File: src/rtl/dut_mem_arbiter_if.sv
// Bus bundle between the two requesters, the arbiter and the dutMem port.
// slave = arbiter view, master = requester/memory environment view.
interface dut_mem_arbiter_if #(
  parameter int unsigned ADDR_WIDTH = 8,
  parameter int unsigned DATA_WIDTH = 16
);
  logic                  req0;
  logic                  req1;
  logic                  wr_rd0;
  logic                  wr_rd1;
  logic [ADDR_WIDTH-1:0] addr0;
  logic [ADDR_WIDTH-1:0] addr1;
  logic [DATA_WIDTH-1:0] wdata0;
  logic [DATA_WIDTH-1:0] wdata1;
  logic                  done0;
  logic                  done1;
  logic [DATA_WIDTH-1:0] rdata0;
  logic [DATA_WIDTH-1:0] rdata1;
  logic                  err0;
  logic                  err1;
  logic                  mem_sel;
  logic                  mem_wr_rd;
  logic [ADDR_WIDTH-1:0] mem_addr;
  logic [DATA_WIDTH-1:0] mem_wdata;
  logic [DATA_WIDTH-1:0] mem_rdata;
  logic                  mem_ready;

  modport slave (
    input  req0, req1, wr_rd0, wr_rd1, addr0, addr1, wdata0, wdata1,
    output done0, done1, rdata0, rdata1, err0, err1,
    output mem_sel, mem_wr_rd, mem_addr, mem_wdata,
    input  mem_rdata, mem_ready
  );

  modport master (
    output req0, req1, wr_rd0, wr_rd1, addr0, addr1, wdata0, wdata1,
    input  done0, done1, rdata0, rdata1, err0, err1,
    input  mem_sel, mem_wr_rd, mem_addr, mem_wdata,
    output mem_rdata, mem_ready
  );
endinterface

File: src/rtl/dut_mem_arbiter.sv
// Two-requester round-robin arbiter sharing one dutMem port.
// Optional BUSY timeout enabled by defining DUT_MEM_ARB_TIMEOUT_EN.
module dut_mem_arbiter #(
  parameter int unsigned ADDR_WIDTH = 8,
  parameter int unsigned DATA_WIDTH = 16
`ifdef DUT_MEM_ARB_TIMEOUT_EN
  , parameter int unsigned TIMEOUT_CYCLES = 64
`endif
) (
  input logic              clk,
  input logic              reset_n,
  dut_mem_arbiter_if.slave bus
);

  typedef enum logic {IDLE, BUSY} state_t;

  state_t                state, state_nx;
  logic                  last_grant, last_grant_nx;
  logic                  owner, owner_nx;
  logic                  grant;
  logic                  sel, sel_nx;
  logic                  wr_rd, wr_rd_nx;
  logic [ADDR_WIDTH-1:0] addr, addr_nx;
  logic [DATA_WIDTH-1:0] wdata, wdata_nx;
  logic                  done0, done0_nx;
  logic                  done1, done1_nx;
  logic [DATA_WIDTH-1:0] rdata0, rdata0_nx;
  logic [DATA_WIDTH-1:0] rdata1, rdata1_nx;

`ifdef DUT_MEM_ARB_TIMEOUT_EN
  localparam int unsigned CNT_W = (TIMEOUT_CYCLES > 1) ? $clog2(TIMEOUT_CYCLES) : 1;
  logic [CNT_W-1:0]      cnt, cnt_nx;
  logic                  err0, err0_nx;
  logic                  err1, err1_nx;
`endif

  // State and registered outputs
  always_ff @(posedge clk or negedge reset_n) begin
    if (!reset_n) begin
      state      <= IDLE;
      last_grant <= 1'b1;
      owner      <= 1'b0;
      sel        <= 1'b0;
      wr_rd      <= 1'b0;
      addr       <= '0;
      wdata      <= '0;
      done0      <= 1'b0;
      done1      <= 1'b0;
      rdata0     <= '0;
      rdata1     <= '0;
`ifdef DUT_MEM_ARB_TIMEOUT_EN
      cnt        <= '0;
      err0       <= 1'b0;
      err1       <= 1'b0;
`endif
    end else begin
      state      <= state_nx;
      last_grant <= last_grant_nx;
      owner      <= owner_nx;
      sel        <= sel_nx;
      wr_rd      <= wr_rd_nx;
      addr       <= addr_nx;
      wdata      <= wdata_nx;
      done0      <= done0_nx;
      done1      <= done1_nx;
      rdata0     <= rdata0_nx;
      rdata1     <= rdata1_nx;
`ifdef DUT_MEM_ARB_TIMEOUT_EN
      cnt        <= cnt_nx;
      err0       <= err0_nx;
      err1       <= err1_nx;
`endif
    end
  end

  // Arbitration, command latch and completion
  always_comb begin
    state_nx      = state;
    last_grant_nx = last_grant;
    owner_nx      = owner;
    grant         = 1'b0;
    sel_nx        = sel;
    wr_rd_nx      = wr_rd;
    addr_nx       = addr;
    wdata_nx      = wdata;
    done0_nx      = 1'b0;
    done1_nx      = 1'b0;
    rdata0_nx     = rdata0;
    rdata1_nx     = rdata1;
`ifdef DUT_MEM_ARB_TIMEOUT_EN
    cnt_nx        = cnt;
    err0_nx       = 1'b0;
    err1_nx       = 1'b0;
`endif

    case (state)
      IDLE: begin
        if (bus.req0 || bus.req1) begin
          // Tie goes to the requester not served last
          grant     = (bus.req0 && bus.req1) ? ~last_grant : bus.req1;
          owner_nx  = grant;
          sel_nx    = 1'b1;
          wr_rd_nx  = grant ? bus.wr_rd1 : bus.wr_rd0;
          addr_nx   = grant ? bus.addr1  : bus.addr0;
          wdata_nx  = grant ? bus.wdata1 : bus.wdata0;
          state_nx  = BUSY;
`ifdef DUT_MEM_ARB_TIMEOUT_EN
          cnt_nx    = '0;
`endif
        end
      end
      BUSY: begin
        if (bus.mem_ready) begin
          sel_nx        = 1'b0;
          last_grant_nx = owner;
          state_nx      = IDLE;
          if (owner) begin
            done1_nx = 1'b1;
            if (!wr_rd) rdata1_nx = bus.mem_rdata;
          end else begin
            done0_nx = 1'b1;
            if (!wr_rd) rdata0_nx = bus.mem_rdata;
          end
        end
`ifdef DUT_MEM_ARB_TIMEOUT_EN
        else if (cnt == CNT_W'(TIMEOUT_CYCLES - 1)) begin
          sel_nx        = 1'b0;
          last_grant_nx = owner;
          state_nx      = IDLE;
          if (owner) begin
            done1_nx = 1'b1;
            err1_nx  = 1'b1;
          end else begin
            done0_nx = 1'b1;
            err0_nx  = 1'b1;
          end
        end else begin
          cnt_nx = cnt + CNT_W'(1);
        end
`endif
      end
      default: state_nx = IDLE;
    endcase
  end

  assign bus.mem_sel   = sel;
  assign bus.mem_wr_rd = wr_rd;
  assign bus.mem_addr  = addr;
  assign bus.mem_wdata = wdata;
  assign bus.done0     = done0;
  assign bus.done1     = done1;
  assign bus.rdata0    = rdata0;
  assign bus.rdata1    = rdata1;
`ifdef DUT_MEM_ARB_TIMEOUT_EN
  assign bus.err0      = err0;
  assign bus.err1      = err1;
`else
  assign bus.err0      = 1'b0;
  assign bus.err1      = 1'b0;
`endif

endmodule
File: src/flat_wrapper.sv
// flat-port wrapper written by rule: the top's interface ports become plain ports
module dut_mem_arbiter_flat 
#(
  parameter int unsigned ADDR_WIDTH = 8,
  parameter int unsigned DATA_WIDTH = 16

)
  (clk, reset_n, bus_req0, bus_req1, bus_wr_rd0, bus_wr_rd1, bus_addr0, bus_addr1, bus_wdata0, bus_wdata1, bus_done0, bus_done1, bus_rdata0, bus_rdata1, bus_err0, bus_err1, bus_mem_sel, bus_mem_wr_rd, bus_mem_addr, bus_mem_wdata, bus_mem_rdata, bus_mem_ready);
  dut_mem_arbiter_if #(.ADDR_WIDTH(ADDR_WIDTH), .DATA_WIDTH(DATA_WIDTH)) bus_i ();
  input logic clk;
  input logic reset_n;
  input wire logic [$bits(bus_i.req0)-1:0] bus_req0;
  input wire logic [$bits(bus_i.req1)-1:0] bus_req1;
  input wire logic [$bits(bus_i.wr_rd0)-1:0] bus_wr_rd0;
  input wire logic [$bits(bus_i.wr_rd1)-1:0] bus_wr_rd1;
  input wire logic [$bits(bus_i.addr0)-1:0] bus_addr0;
  input wire logic [$bits(bus_i.addr1)-1:0] bus_addr1;
  input wire logic [$bits(bus_i.wdata0)-1:0] bus_wdata0;
  input wire logic [$bits(bus_i.wdata1)-1:0] bus_wdata1;
  output wire logic [$bits(bus_i.done0)-1:0] bus_done0;
  output wire logic [$bits(bus_i.done1)-1:0] bus_done1;
  output wire logic [$bits(bus_i.rdata0)-1:0] bus_rdata0;
  output wire logic [$bits(bus_i.rdata1)-1:0] bus_rdata1;
  output wire logic [$bits(bus_i.err0)-1:0] bus_err0;
  output wire logic [$bits(bus_i.err1)-1:0] bus_err1;
  output wire logic [$bits(bus_i.mem_sel)-1:0] bus_mem_sel;
  output wire logic [$bits(bus_i.mem_wr_rd)-1:0] bus_mem_wr_rd;
  output wire logic [$bits(bus_i.mem_addr)-1:0] bus_mem_addr;
  output wire logic [$bits(bus_i.mem_wdata)-1:0] bus_mem_wdata;
  input wire logic [$bits(bus_i.mem_rdata)-1:0] bus_mem_rdata;
  input wire logic [$bits(bus_i.mem_ready)-1:0] bus_mem_ready;
  assign bus_i.req0 = bus_req0;
  assign bus_i.req1 = bus_req1;
  assign bus_i.wr_rd0 = bus_wr_rd0;
  assign bus_i.wr_rd1 = bus_wr_rd1;
  assign bus_i.addr0 = bus_addr0;
  assign bus_i.addr1 = bus_addr1;
  assign bus_i.wdata0 = bus_wdata0;
  assign bus_i.wdata1 = bus_wdata1;
  assign bus_done0 = bus_i.done0;
  assign bus_done1 = bus_i.done1;
  assign bus_rdata0 = bus_i.rdata0;
  assign bus_rdata1 = bus_i.rdata1;
  assign bus_err0 = bus_i.err0;
  assign bus_err1 = bus_i.err1;
  assign bus_mem_sel = bus_i.mem_sel;
  assign bus_mem_wr_rd = bus_i.mem_wr_rd;
  assign bus_mem_addr = bus_i.mem_addr;
  assign bus_mem_wdata = bus_i.mem_wdata;
  assign bus_i.mem_rdata = bus_mem_rdata;
  assign bus_i.mem_ready = bus_mem_ready;
  dut_mem_arbiter #(.ADDR_WIDTH(ADDR_WIDTH), .DATA_WIDTH(DATA_WIDTH)) u_core (.clk(clk), .reset_n(reset_n), .bus(bus_i));
endmodule
File: config.mk
export PLATFORM = asap7
export DESIGN_NAME = dut_mem_arbiter_flat
export DESIGN_NICKNAME = d
export VERILOG_FILES = /design/src/rtl/dut_mem_arbiter_if.sv /design/src/rtl/dut_mem_arbiter.sv /design/src/flat_wrapper.sv
export SDC_FILE = /design/constraint.sdc
export NUM_CORES = 1
export LEC_CHECK = 0
export ABC_AREA = 1
export ABC_CLOCK_PERIOD_IN_PS = 180
export BUFFER_PORTS_ARGS = -buffer_cell BUFx2_ASAP7_75t_R
export CAP_MARGIN = 10
export CORE_MARGIN = 0.75
export CORE_UTILIZATION = 50
export CORNER = BC
export DETAILED_ROUTE_END_ITERATION = 12
export GPL_ROUTABILITY_DRIVEN = 0
export HOLD_SLACK_MARGIN = 15.0
export PLACE_DENSITY_LB_ADDON = 0.15
export SETUP_SLACK_MARGIN = 5.0
export SYNTH_ARGS = -nofsm -noshare
export SYNTH_HDL_FRONTEND = slang
export SYNTH_SLANG_ARGS = --single-unit
File: constraint.sdc
# times in ps, capacitances in fF
create_clock -name clk -period 180 [get_ports clk]
set_input_delay 9 -clock clk [delete_from_list [all_inputs] [get_ports clk]]
set_output_delay 9 -clock clk [all_outputs]
set_load 0.5 [all_outputs]
# [Yosys cells after proc, flatten, opt, wreduce, memory -nomap -nowiden]
# Index checks and enable logic that the tools add are counted.
[classes] eq_ne=2 n_mux=16 bitwise=4 reduce_logical=7
[ops] operator="$mux 16" count=1
[ops] operator="$mux 1" count=12
[ops] operator="$mux 8" count=1
[ops] operator="$reduce_and 4->1" count=2
[ops] operator="$reduce_and 2->1" count=3
[ops] operator="$not 1->1" count=4
[ops] operator="$pmux 1 s2" count=2
[ops] operator="$ne 2x1->1 const B" count=1
[ops] operator="$ne 2x2->1 const B" count=1
[ops] operator="$logic_and 1x1->1" count=1
[ops] operator="$logic_or 1x1->1" count=1
[totals] register_bits=63 output_inout_bits=62 word_cells=40

# [Longest topological paths before layout]
# Gate-level depths: netlist of run 1.
[logic_depth] word_depth=3 depth_mapped=6 depth_no_buf=5

# [Worst setup path before layout of run 1]
# No wires, ideal clock.
[synth_path] path_type="register -> register" startpoint="register u_core.state" endpoint="register u_core.rdata0[0] (netlist: u_core.bus.rdata0[0])" arrival_ps=149.3 required_ps=165.0 path_slack_ps=15.6 stages_incl_launch_ff=7 path_buffers=1 synth_period_minus_slack_ps=164.4 path_cell_list="DFFASRHQNx1 > INVx5 > NAND2x2 > NOR2x2 > BUFx12f > AOI21x1 > NOR2x1"
[synth_between] elab_chain_len=1
[synth_lines] item="start, declared" line="dut_mem_arbiter.sv:17" text="state_t state, state_nx;"
[synth_lines] item="start signal, assigned" line="dut_mem_arbiter.sv:57" text="state <= state_nx;"
[synth_lines] item="$reduce_and 4->1 (no source line)"
[synth_lines] item="end signal, assigned" line="dut_mem_arbiter.sv:66" text="rdata0 <= rdata0_nx;"
[synth_lines] item="end, declared" line="dut_mem_arbiter.sv:27" text="logic [DATA_WIDTH-1:0] rdata0, rdata0_nx;"
# No other way between the ends.
# A chain may end at the register's enable or synchronous reset.

# [Worst setup path in the final report of run 1]
[layout_path] startpoint="register u_core.state" endpoint="register u_core.wdata[5] (netlist: u_core.bus.mem_wdata[5])"
[layout_between] elab_chain_len=2
[layout_lines] item="$not 1->1 (no source line)"
[layout_lines] item="$reduce_and 2->1 (no source line)"
[layout_lines] item="end signal, assigned" line="dut_mem_arbiter.sv:63" text="wdata <= wdata_nx;"
[layout_lines] item="end, declared" line="dut_mem_arbiter.sv:24" text="logic [DATA_WIDTH-1:0] wdata, wdata_nx;"
# No other way between the ends.

==> impl_results.md, run 1 <==
- DR WL/cell: 1.60 um
- Vias: 5196
- WL M2: 430 um
- M3 routed WL: 833 um
- CTS Buffer Depth: 2
- Port buffer count: 130
- First-pass GRT wire length: 1.91 mm
- Setup CP Type: flop to flop
- RSZ-0062 raised after global routing: yes
- CP max-delay cell: DFFASRHQNx1
- Slowest stage delay, CP: 61 ps
- Pwr Total: 2.89 mW
- Chip width: 11.9 um
- Largest net degree at the start of global routing: 40
- Detailed placement HPWL: 774 um
- Startpoint Class: flop
- Proportion of layout cells with a drive suffix above 1: 58.8%
- Mapped cell area: 54.3 sq um
- Seq cells post-synth: 63
- H-tree depth: 3
- Fin crit share: 104%
- # nets final: 907
- Required @ worst endpoint: 211 ps
- Max cap viols: 0
- PwrDens: 32000 nW/um^2
- Later-pin clock latency in the skew report: 46 ps
- Number of diodes: 0
- Synthesis Warnings: 1
- Vias in the first global route: 4499
- P&R area growth vs syn: 66.0%
- Leak pwr: 46.2 nW
- Slew HR: 69.2%
- Status: complete, but fails checks
- Critical Path Fanout Max: 39
- Clock Skew: 4.56 ps
- Final min period: 187 ps
- Crit-path leading delay family: flip-flops
- Total CTS buffers: 9
- Syn Area/Cell: 0.150 sq um
- Post-Route WL: 1.46 mm
- Clk slew on worst S/H paths: 25 ps
- Chip height: 11.9 um
- Max layer used: M5
- Gr usage total: 10.6%
- Final design utilization: 84.7%
- Post-route ant nets: 0
- Failing checks: setup timing
- Max Transition Viols Final: 0
- Seq/Total Area, Yosys: 44.0%
- # DRC: 0
- Top-area cell type share of the netlist area: 44.0%
- DR vias/cell: 5.68
- M4 Wirelength: 128 um
- Die Area: 142 sq um
- Hold Crit Class: input pin to flop
- Root buffer cell: BUFx2
- Row cnt: 38
- Critical Path Sink Type: flop
- Data arrival, critical path: 218 ps
- Synth unique cells: 24
- Fmax: 5.35 GHz
- Worst path buffer plus inverter count: 1
- Mapped Cells: 361
- Ranking of synthesized cells by area: DFFASRHQNx1, AOI21x1, NAND2x2, INVx1, NAND3x1
- Critical-path cell list: OAI21x1 -> BUFx6f -> AND2x2 -> AOI21x1
- Slew @ Worst Pin: 98.6 ps
- Worst vdd ir: 14100 uV
- Starting DRT DRC Count: 58
- TritonCTS clock tree: done
- CTS sink cnt: 63
- Post-synth top area cell: DFFASRHQNx1
- PnR worst setup slack: -6.89 ps
- Top Ports: 133
- Initial core utilization: 51.0%
- GR Overflow Total: 0
- Final hold vios: 0
- # setup viols final: 10
- Drt pass-1 iters: 4
- Core Area: 106 sq um
## cells by family (layout without fill, tap and decap cells)
kind of cell / after synthesis / count (layout) / share of synthesized area [%]
and+or+nand+nor: 120 / 120 / 27.1
AOI/OAI and AO/OA: 88 / 88 / 18.8
DFF: 63 / 63 / 44.0
other: 2 / 65 / 0.161
buffers and inverters: 88 / 503 / 9.96
## worst register-to-register path: cells and delay by family, from the launching register on
kind | cells | stage delay [ps]
and+or+nand+nor | 1 | 63
DFF | 1 | 61
buffers and inverters | 1 | 22
AOI/OAI and AO/OA | 2 | 27
## Yosys cell counts
| cell type | instances |
|---|---|
| AOI21x1 | 67 |
| DFFASRHQNx1 | 63 |
| INVx1 | 61 |
| AND2x2 | 25 |
| NAND2x1 | 21 |
| NAND2x2 | 21 |
| OAI21x1 | 18 |
| NOR2x1 | 17 |
| NAND3x1 | 16 |
| NOR3x1 | 16 |
| BUFx2 | 12 |
| BUFx3 | 5 |
| BUFx12f | 3 |
| INVx2 | 3 |
| AO21x1 | 2 |
| INVx5 | 2 |
| NAND3x2 | 2 |
| BUFx4f | 1 |
| BUFx6f | 1 |
| NOR2x2 | 1 |
| NOR3x2 | 1 |
| OA21x2 | 1 |
| TIEHIx1 | 1 |
| TIELOx1 | 1 |
## final timing paths
kind                              startpoint                       to  slack [ps]  depth (start not counted)
setup / recovery                u_core.state  u_core.bus.mem_wdata[5]          -7                          4
hold / removal                      bus_req1   u_core.bus.mem_addr[6]          15                          5
setup reg to reg                u_core.state  u_core.bus.mem_wdata[5]          -7                          4
hold reg to reg            u_core.last_grant        u_core.last_grant          44                          1
max in group asynchronous            reset_n     u_core.bus.rdata1[8]         120                          6
min in group asynchronous            reset_n     u_core.bus.rdata1[5]          16                          5
## through the flow
step / setup TNS [ps] / instance area (sq um) / hold slack [ps] / cells / setup slack (ps)
final: -36.6 / 90.1 / 14.7 / 915 / -6.89
after global routing: -12.4 / 90.1 / 15.3 / 915 / -6.72
after CTS: 0 / 78.6 / -24.7 / 760 / 8.33
after detailed placement: 0 / 67.9 / 22.1 / 619 / 14.6
after global placement: 0 / 67.9 / 22.4 / 619 / 18.2
after floorplan: 0 / 57.1 / -16.8 / 424 / 15.6
## power by group
| group | leakage [nW] | internal (mW) | switching [mW] |
|---|---|---|---|
| logic | 37.6 | 0.720 | 0.825 |
| registers | 7.49 | 0.865 | 0.116 |
| clock network | 1.11 | 0.172 | 0.191 |
## area by class of cell
type | count | area [sq um]
flip-flops and latches | 63 | 23.9
fillers | 413 | 16.2
clock inverters | 2 | 0.160
multi-input cells | 208 | 24.9
clock buffers | 12 | 1.30
well taps | 76 | 2.22
tie cells | 65 | 2.84
inverters | 66 | 3.05
repair buffers | 423 | 31.8
## per-layer routing
| metal | up-vias | GRT usage [%] |
|---|---|---|
| M1 | 1999 | - |
| M2 | 2757 | 21.1 |
| M3 | 341 | 23.1 |
| M4 | 99 | 3.39 |
| M5 | 0 | 3.84 |
| M6 | 0 | 0 |
| M7 | - | 0 |
## cells in the final DEF, fill, tap and decap left out, drive strengths merged
master and n:
AOI21 67, NOR2 18, OA21 1, DFFASRHQN 63, OAI21 18, AND2 25, INV 68, TIELO 2
BUF 435, TIEHI 63, NAND3 18, AO21 2, NOR3 17, NAND2 42
## sequential cells by signal (all words and copies together), names as in the netlist
signal	flops
u_core.bus.rdata0	16
u_core.bus.done1	1
u_core.state	1
u_core.bus.mem_addr	8
u_core.bus.rdata1	16
u_core.bus.mem_wr_rd	1
u_core.owner	1
u_core.last_grant	1
u_core.bus.done0	1
u_core.bus.mem_sel	1
u_core.bus.mem_wdata	16
## what timing repair did
| item | in CTS | in global routing |
|---|---|---|
| setup buffers | 0 | 5 |
| endpoints found under the hold margin | 125 | 56 |
| setup endpoints to repair | 0 | 11 |
| hold buffers | 127 | 150 |
| gates resized for setup | 0 | 1 |
(Power assumes the default switching activity.)
==> run 2: changes to the inputs <==
--- a/config.mk
+++ b/config.mk
@@ -16,7 +16,6 @@
 export GPL_ROUTABILITY_DRIVEN = 0
 export HOLD_SLACK_MARGIN = 15.0
 export PLACE_DENSITY_LB_ADDON = 0.15
-export SETUP_SLACK_MARGIN = 5.0
 export SYNTH_ARGS = -nofsm -noshare
 export SYNTH_HDL_FRONTEND = slang
 export SYNTH_SLANG_ARGS = --single-unit
==> run 2 against run 1 <==
  * The flow still finishes with violations (setup timing)
  * Die area did not move
  * Largest cell class unchanged
  * Clock power barely moved
  * Highest routed layer unchanged
  * Fmax fell by 4.4%
  * Power rose by 0.97%
  * First-iteration DRC count fell by 53%
  * Critical path depth rose by 1
  * Sequential share of layout area barely moved
  * Combinational power barely moved
==> impl_results.md, run 2 (synthesis results as in run 1) <==
- Status: complete, but fails checks
- Failing checks: setup timing
- DR WL/cell: 1.59 um (-0.21%)
- Critical Path Fanout Max: 39 (unchanged)
- Number of diodes: 0 (unchanged)
- M4 Wirelength: 124 um (-3.1%)
- Starting DRT DRC Count: 27 (-53%)
- Slew HR: 66.9% (-2.3 points)
- Post-route ant nets: 0 (unchanged)
- Vias: 5197 (+0.019%)
- Cell internal pwr: 1.77 mW (+1.0%)
- Row cnt: 38 (unchanged)
- Fmax: 5.11 GHz (-4.4%)
- Setup CP Type: flop to flop
- Filler instances: 407 (-1.5%)
- # nets final: 907 (unchanged)
- Leak pwr: 46.0 nW (-0.43%)
- Clock Skew: 3.54 ps (-1.02 ps)
- Setup WS pre-CTS: 14.6 ps (unchanged)
- Worst vdd ir: 14400 uV (+2.0%)
- Final min period: 196 ps (+8.64 ps)
- GR Overflow Total: 0 (unchanged)
- Clock power frac: 12.4% (-0.2 points)
- Initial core utilization: 51.0% (unchanged)
- Fin crit share: 109% (+4.8 points)
- Flop pwr share: 33.7% (-0.2 points)
- Vias in the first global route: 4507 (+0.18%)
- Worst R2R Start: u_core.state
- Gr usage total: 10.6% (about the same)
- Register Area: 23.9 sq um (unchanged)
- Slew @ Worst Pin: 106 ps (+7.32 ps)
- Required @ worst endpoint: 211 ps (about the same)
- Startpoint Class: flop
- Core Area: 106 sq um (unchanged)
- # DRC: 0 (unchanged)
- Top Ports: 133 (unchanged)
- DP Area: 67.9 sq um (unchanged)
- First-pass GRT wire length: 1.91 mm (+0.16%)
- Die Area: 142 sq um (unchanged)
- Worst Setup SP: u_core.state
- Final design utilization: 84.7% (about the same)
- Proportion of layout cells with a drive suffix above 1: 58.8% (unchanged)
- TritonCTS clock tree: done
- DR vias/cell: 5.68 (about the same)
- P&R area growth vs syn: 66.0% (about the same)
- M3 routed WL: 838 um (+0.60%)
- Largest net degree at the start of global routing: 40 (unchanged)
- Clk slew on worst S/H paths: 25 ps (about the same)
- Max cap viols: 0 (unchanged)
- Critical Path Sink Type: flop
- # setup viols final: 14 (+4)
- Footprint of the multi-input gates: 24.9 sq um (unchanged)
- Chip height: 11.9 um (unchanged)
- Post-Route WL: 1.46 mm (-0.21%)
- CTS sink cnt: 63 (unchanged)
- Drt pass-1 iters: 3 (-1)
- Commonest non-fill, non-tap cell in the layout: BUFx2
- PnR worst setup slack: -15.5 ps (-8.64 ps)
- Port buffer count: 130 (unchanged)
- Later-pin clock latency in the skew report: 45 ps (about the same)
- Max Transition Viols Final: 0 (unchanged)
- Comb power frac: 53.9% (+0.4 points)
- Post-route cell area: 90.1 sq um (about the same)
- Net Sw Power: 1.14 mW (+0.89%)
- Commonest non-fill, non-tap cells in the layout: BUFx2, AOI21x1, DFFASRHQNx1, TIEHIx1, INVx1
- Total CTS buffers: 9 (unchanged)
- Root buffer cell: BUFx2
- PwrDens: 32400 nW/um^2 (+1.0%)
- H-tree depth: 3 (unchanged)
- Data arrival, critical path: 227 ps (+9 ps)
- Final hold vios: 0 (unchanged)
- Net Sw Frac: 39.1% (about the same)
- Hold Crit Class: input pin to async pin
- CTS Buffer Depth: 2 (unchanged)
- WL M2: 427 um (-0.70%)
- Detailed placement HPWL: 774 um (unchanged)
- Chip width: 11.9 um (unchanged)
## run 2: cell types whose count changed in the layout (fill, tap and decap cells not counted)
cell | before | now
BUFx2 | 416 | 418
BUFx3 | 5 | 3
## run 2: power groups by stage
stage / Sequential, mW / Combinational, mW / Clock (mW)
4_1_cts: 0.976 / 1.43 / 0.364
3_5_place_dp: 0.992 / 1.31 / 0
2_1_floorplan: 0.980 / 0.949 / 0
6_report: 0.983 / 1.57 / 0.362
3_3_place_gp: 0.991 / 1.30 / 0
5_1_grt: 0.995 / 1.64 / 0.379
## run 2: metrics by stage
stage	cells	hold WS, ps	power [mW]	TNS, ps
5_1_grt	915	15.4	3.02	-0.976
4_1_cts	760	-24.7	2.77	0
3_5_place_dp	619	22.1	2.31	0
2_1_floorplan	424	-16.8	1.93	0
3_3_place_gp	619	22.4	2.29	0
6_report	915	15.5	2.92	-155
## run 2: layer usage
metal	part of all wire (%)	track usage, %	up-vias
M5	4.6	3.96	0
M3	58	23.2	355
M4	8.5	3.33	98
M6	0	0	0
M2	29	21.0	2745
M7	0	0	-
M1	-	-	1999
## run 2: worst paths after layout
kind	endpoint	slack, ps	cells past startpoint
setup / recovery	u_core.bus.mem_wdata[3]	-16	5
hold / removal	u_core.bus.rdata1[5]	16	5
setup reg to reg	u_core.bus.mem_wdata[3]	-16	5
hold reg to reg	u_core.last_grant	44	1
max in group asynchronous	u_core.last_grant	120	5
min in group clk	u_core.bus.mem_wdata[7]	16	5
## run 2: timing repair
item,in CTS,in global routing
resized for setup,0,1
endpoints found under the hold margin,125,54
hold buffers,127,152
setup endpoints to repair,0,5
setup buffers,0,3
## run 2: area by class of cell
cell class,count,area share [%]
timing repair buffer,423,35.2
sequential,63,26.5
tie,65,3.16
clock inverter,2,0.178
inverter,66,3.38
multi-input combinational,208,27.7
clock buffer,12,1.44
tap,76,2.46
## run 2: worst max-delay path: stages (launching register included)
cell	delay (ps)
DFFASRHQNx1	57
BUFx3	20
OAI21x1	10
BUFx6f	20
AND2x2	35
AOI21x1	9
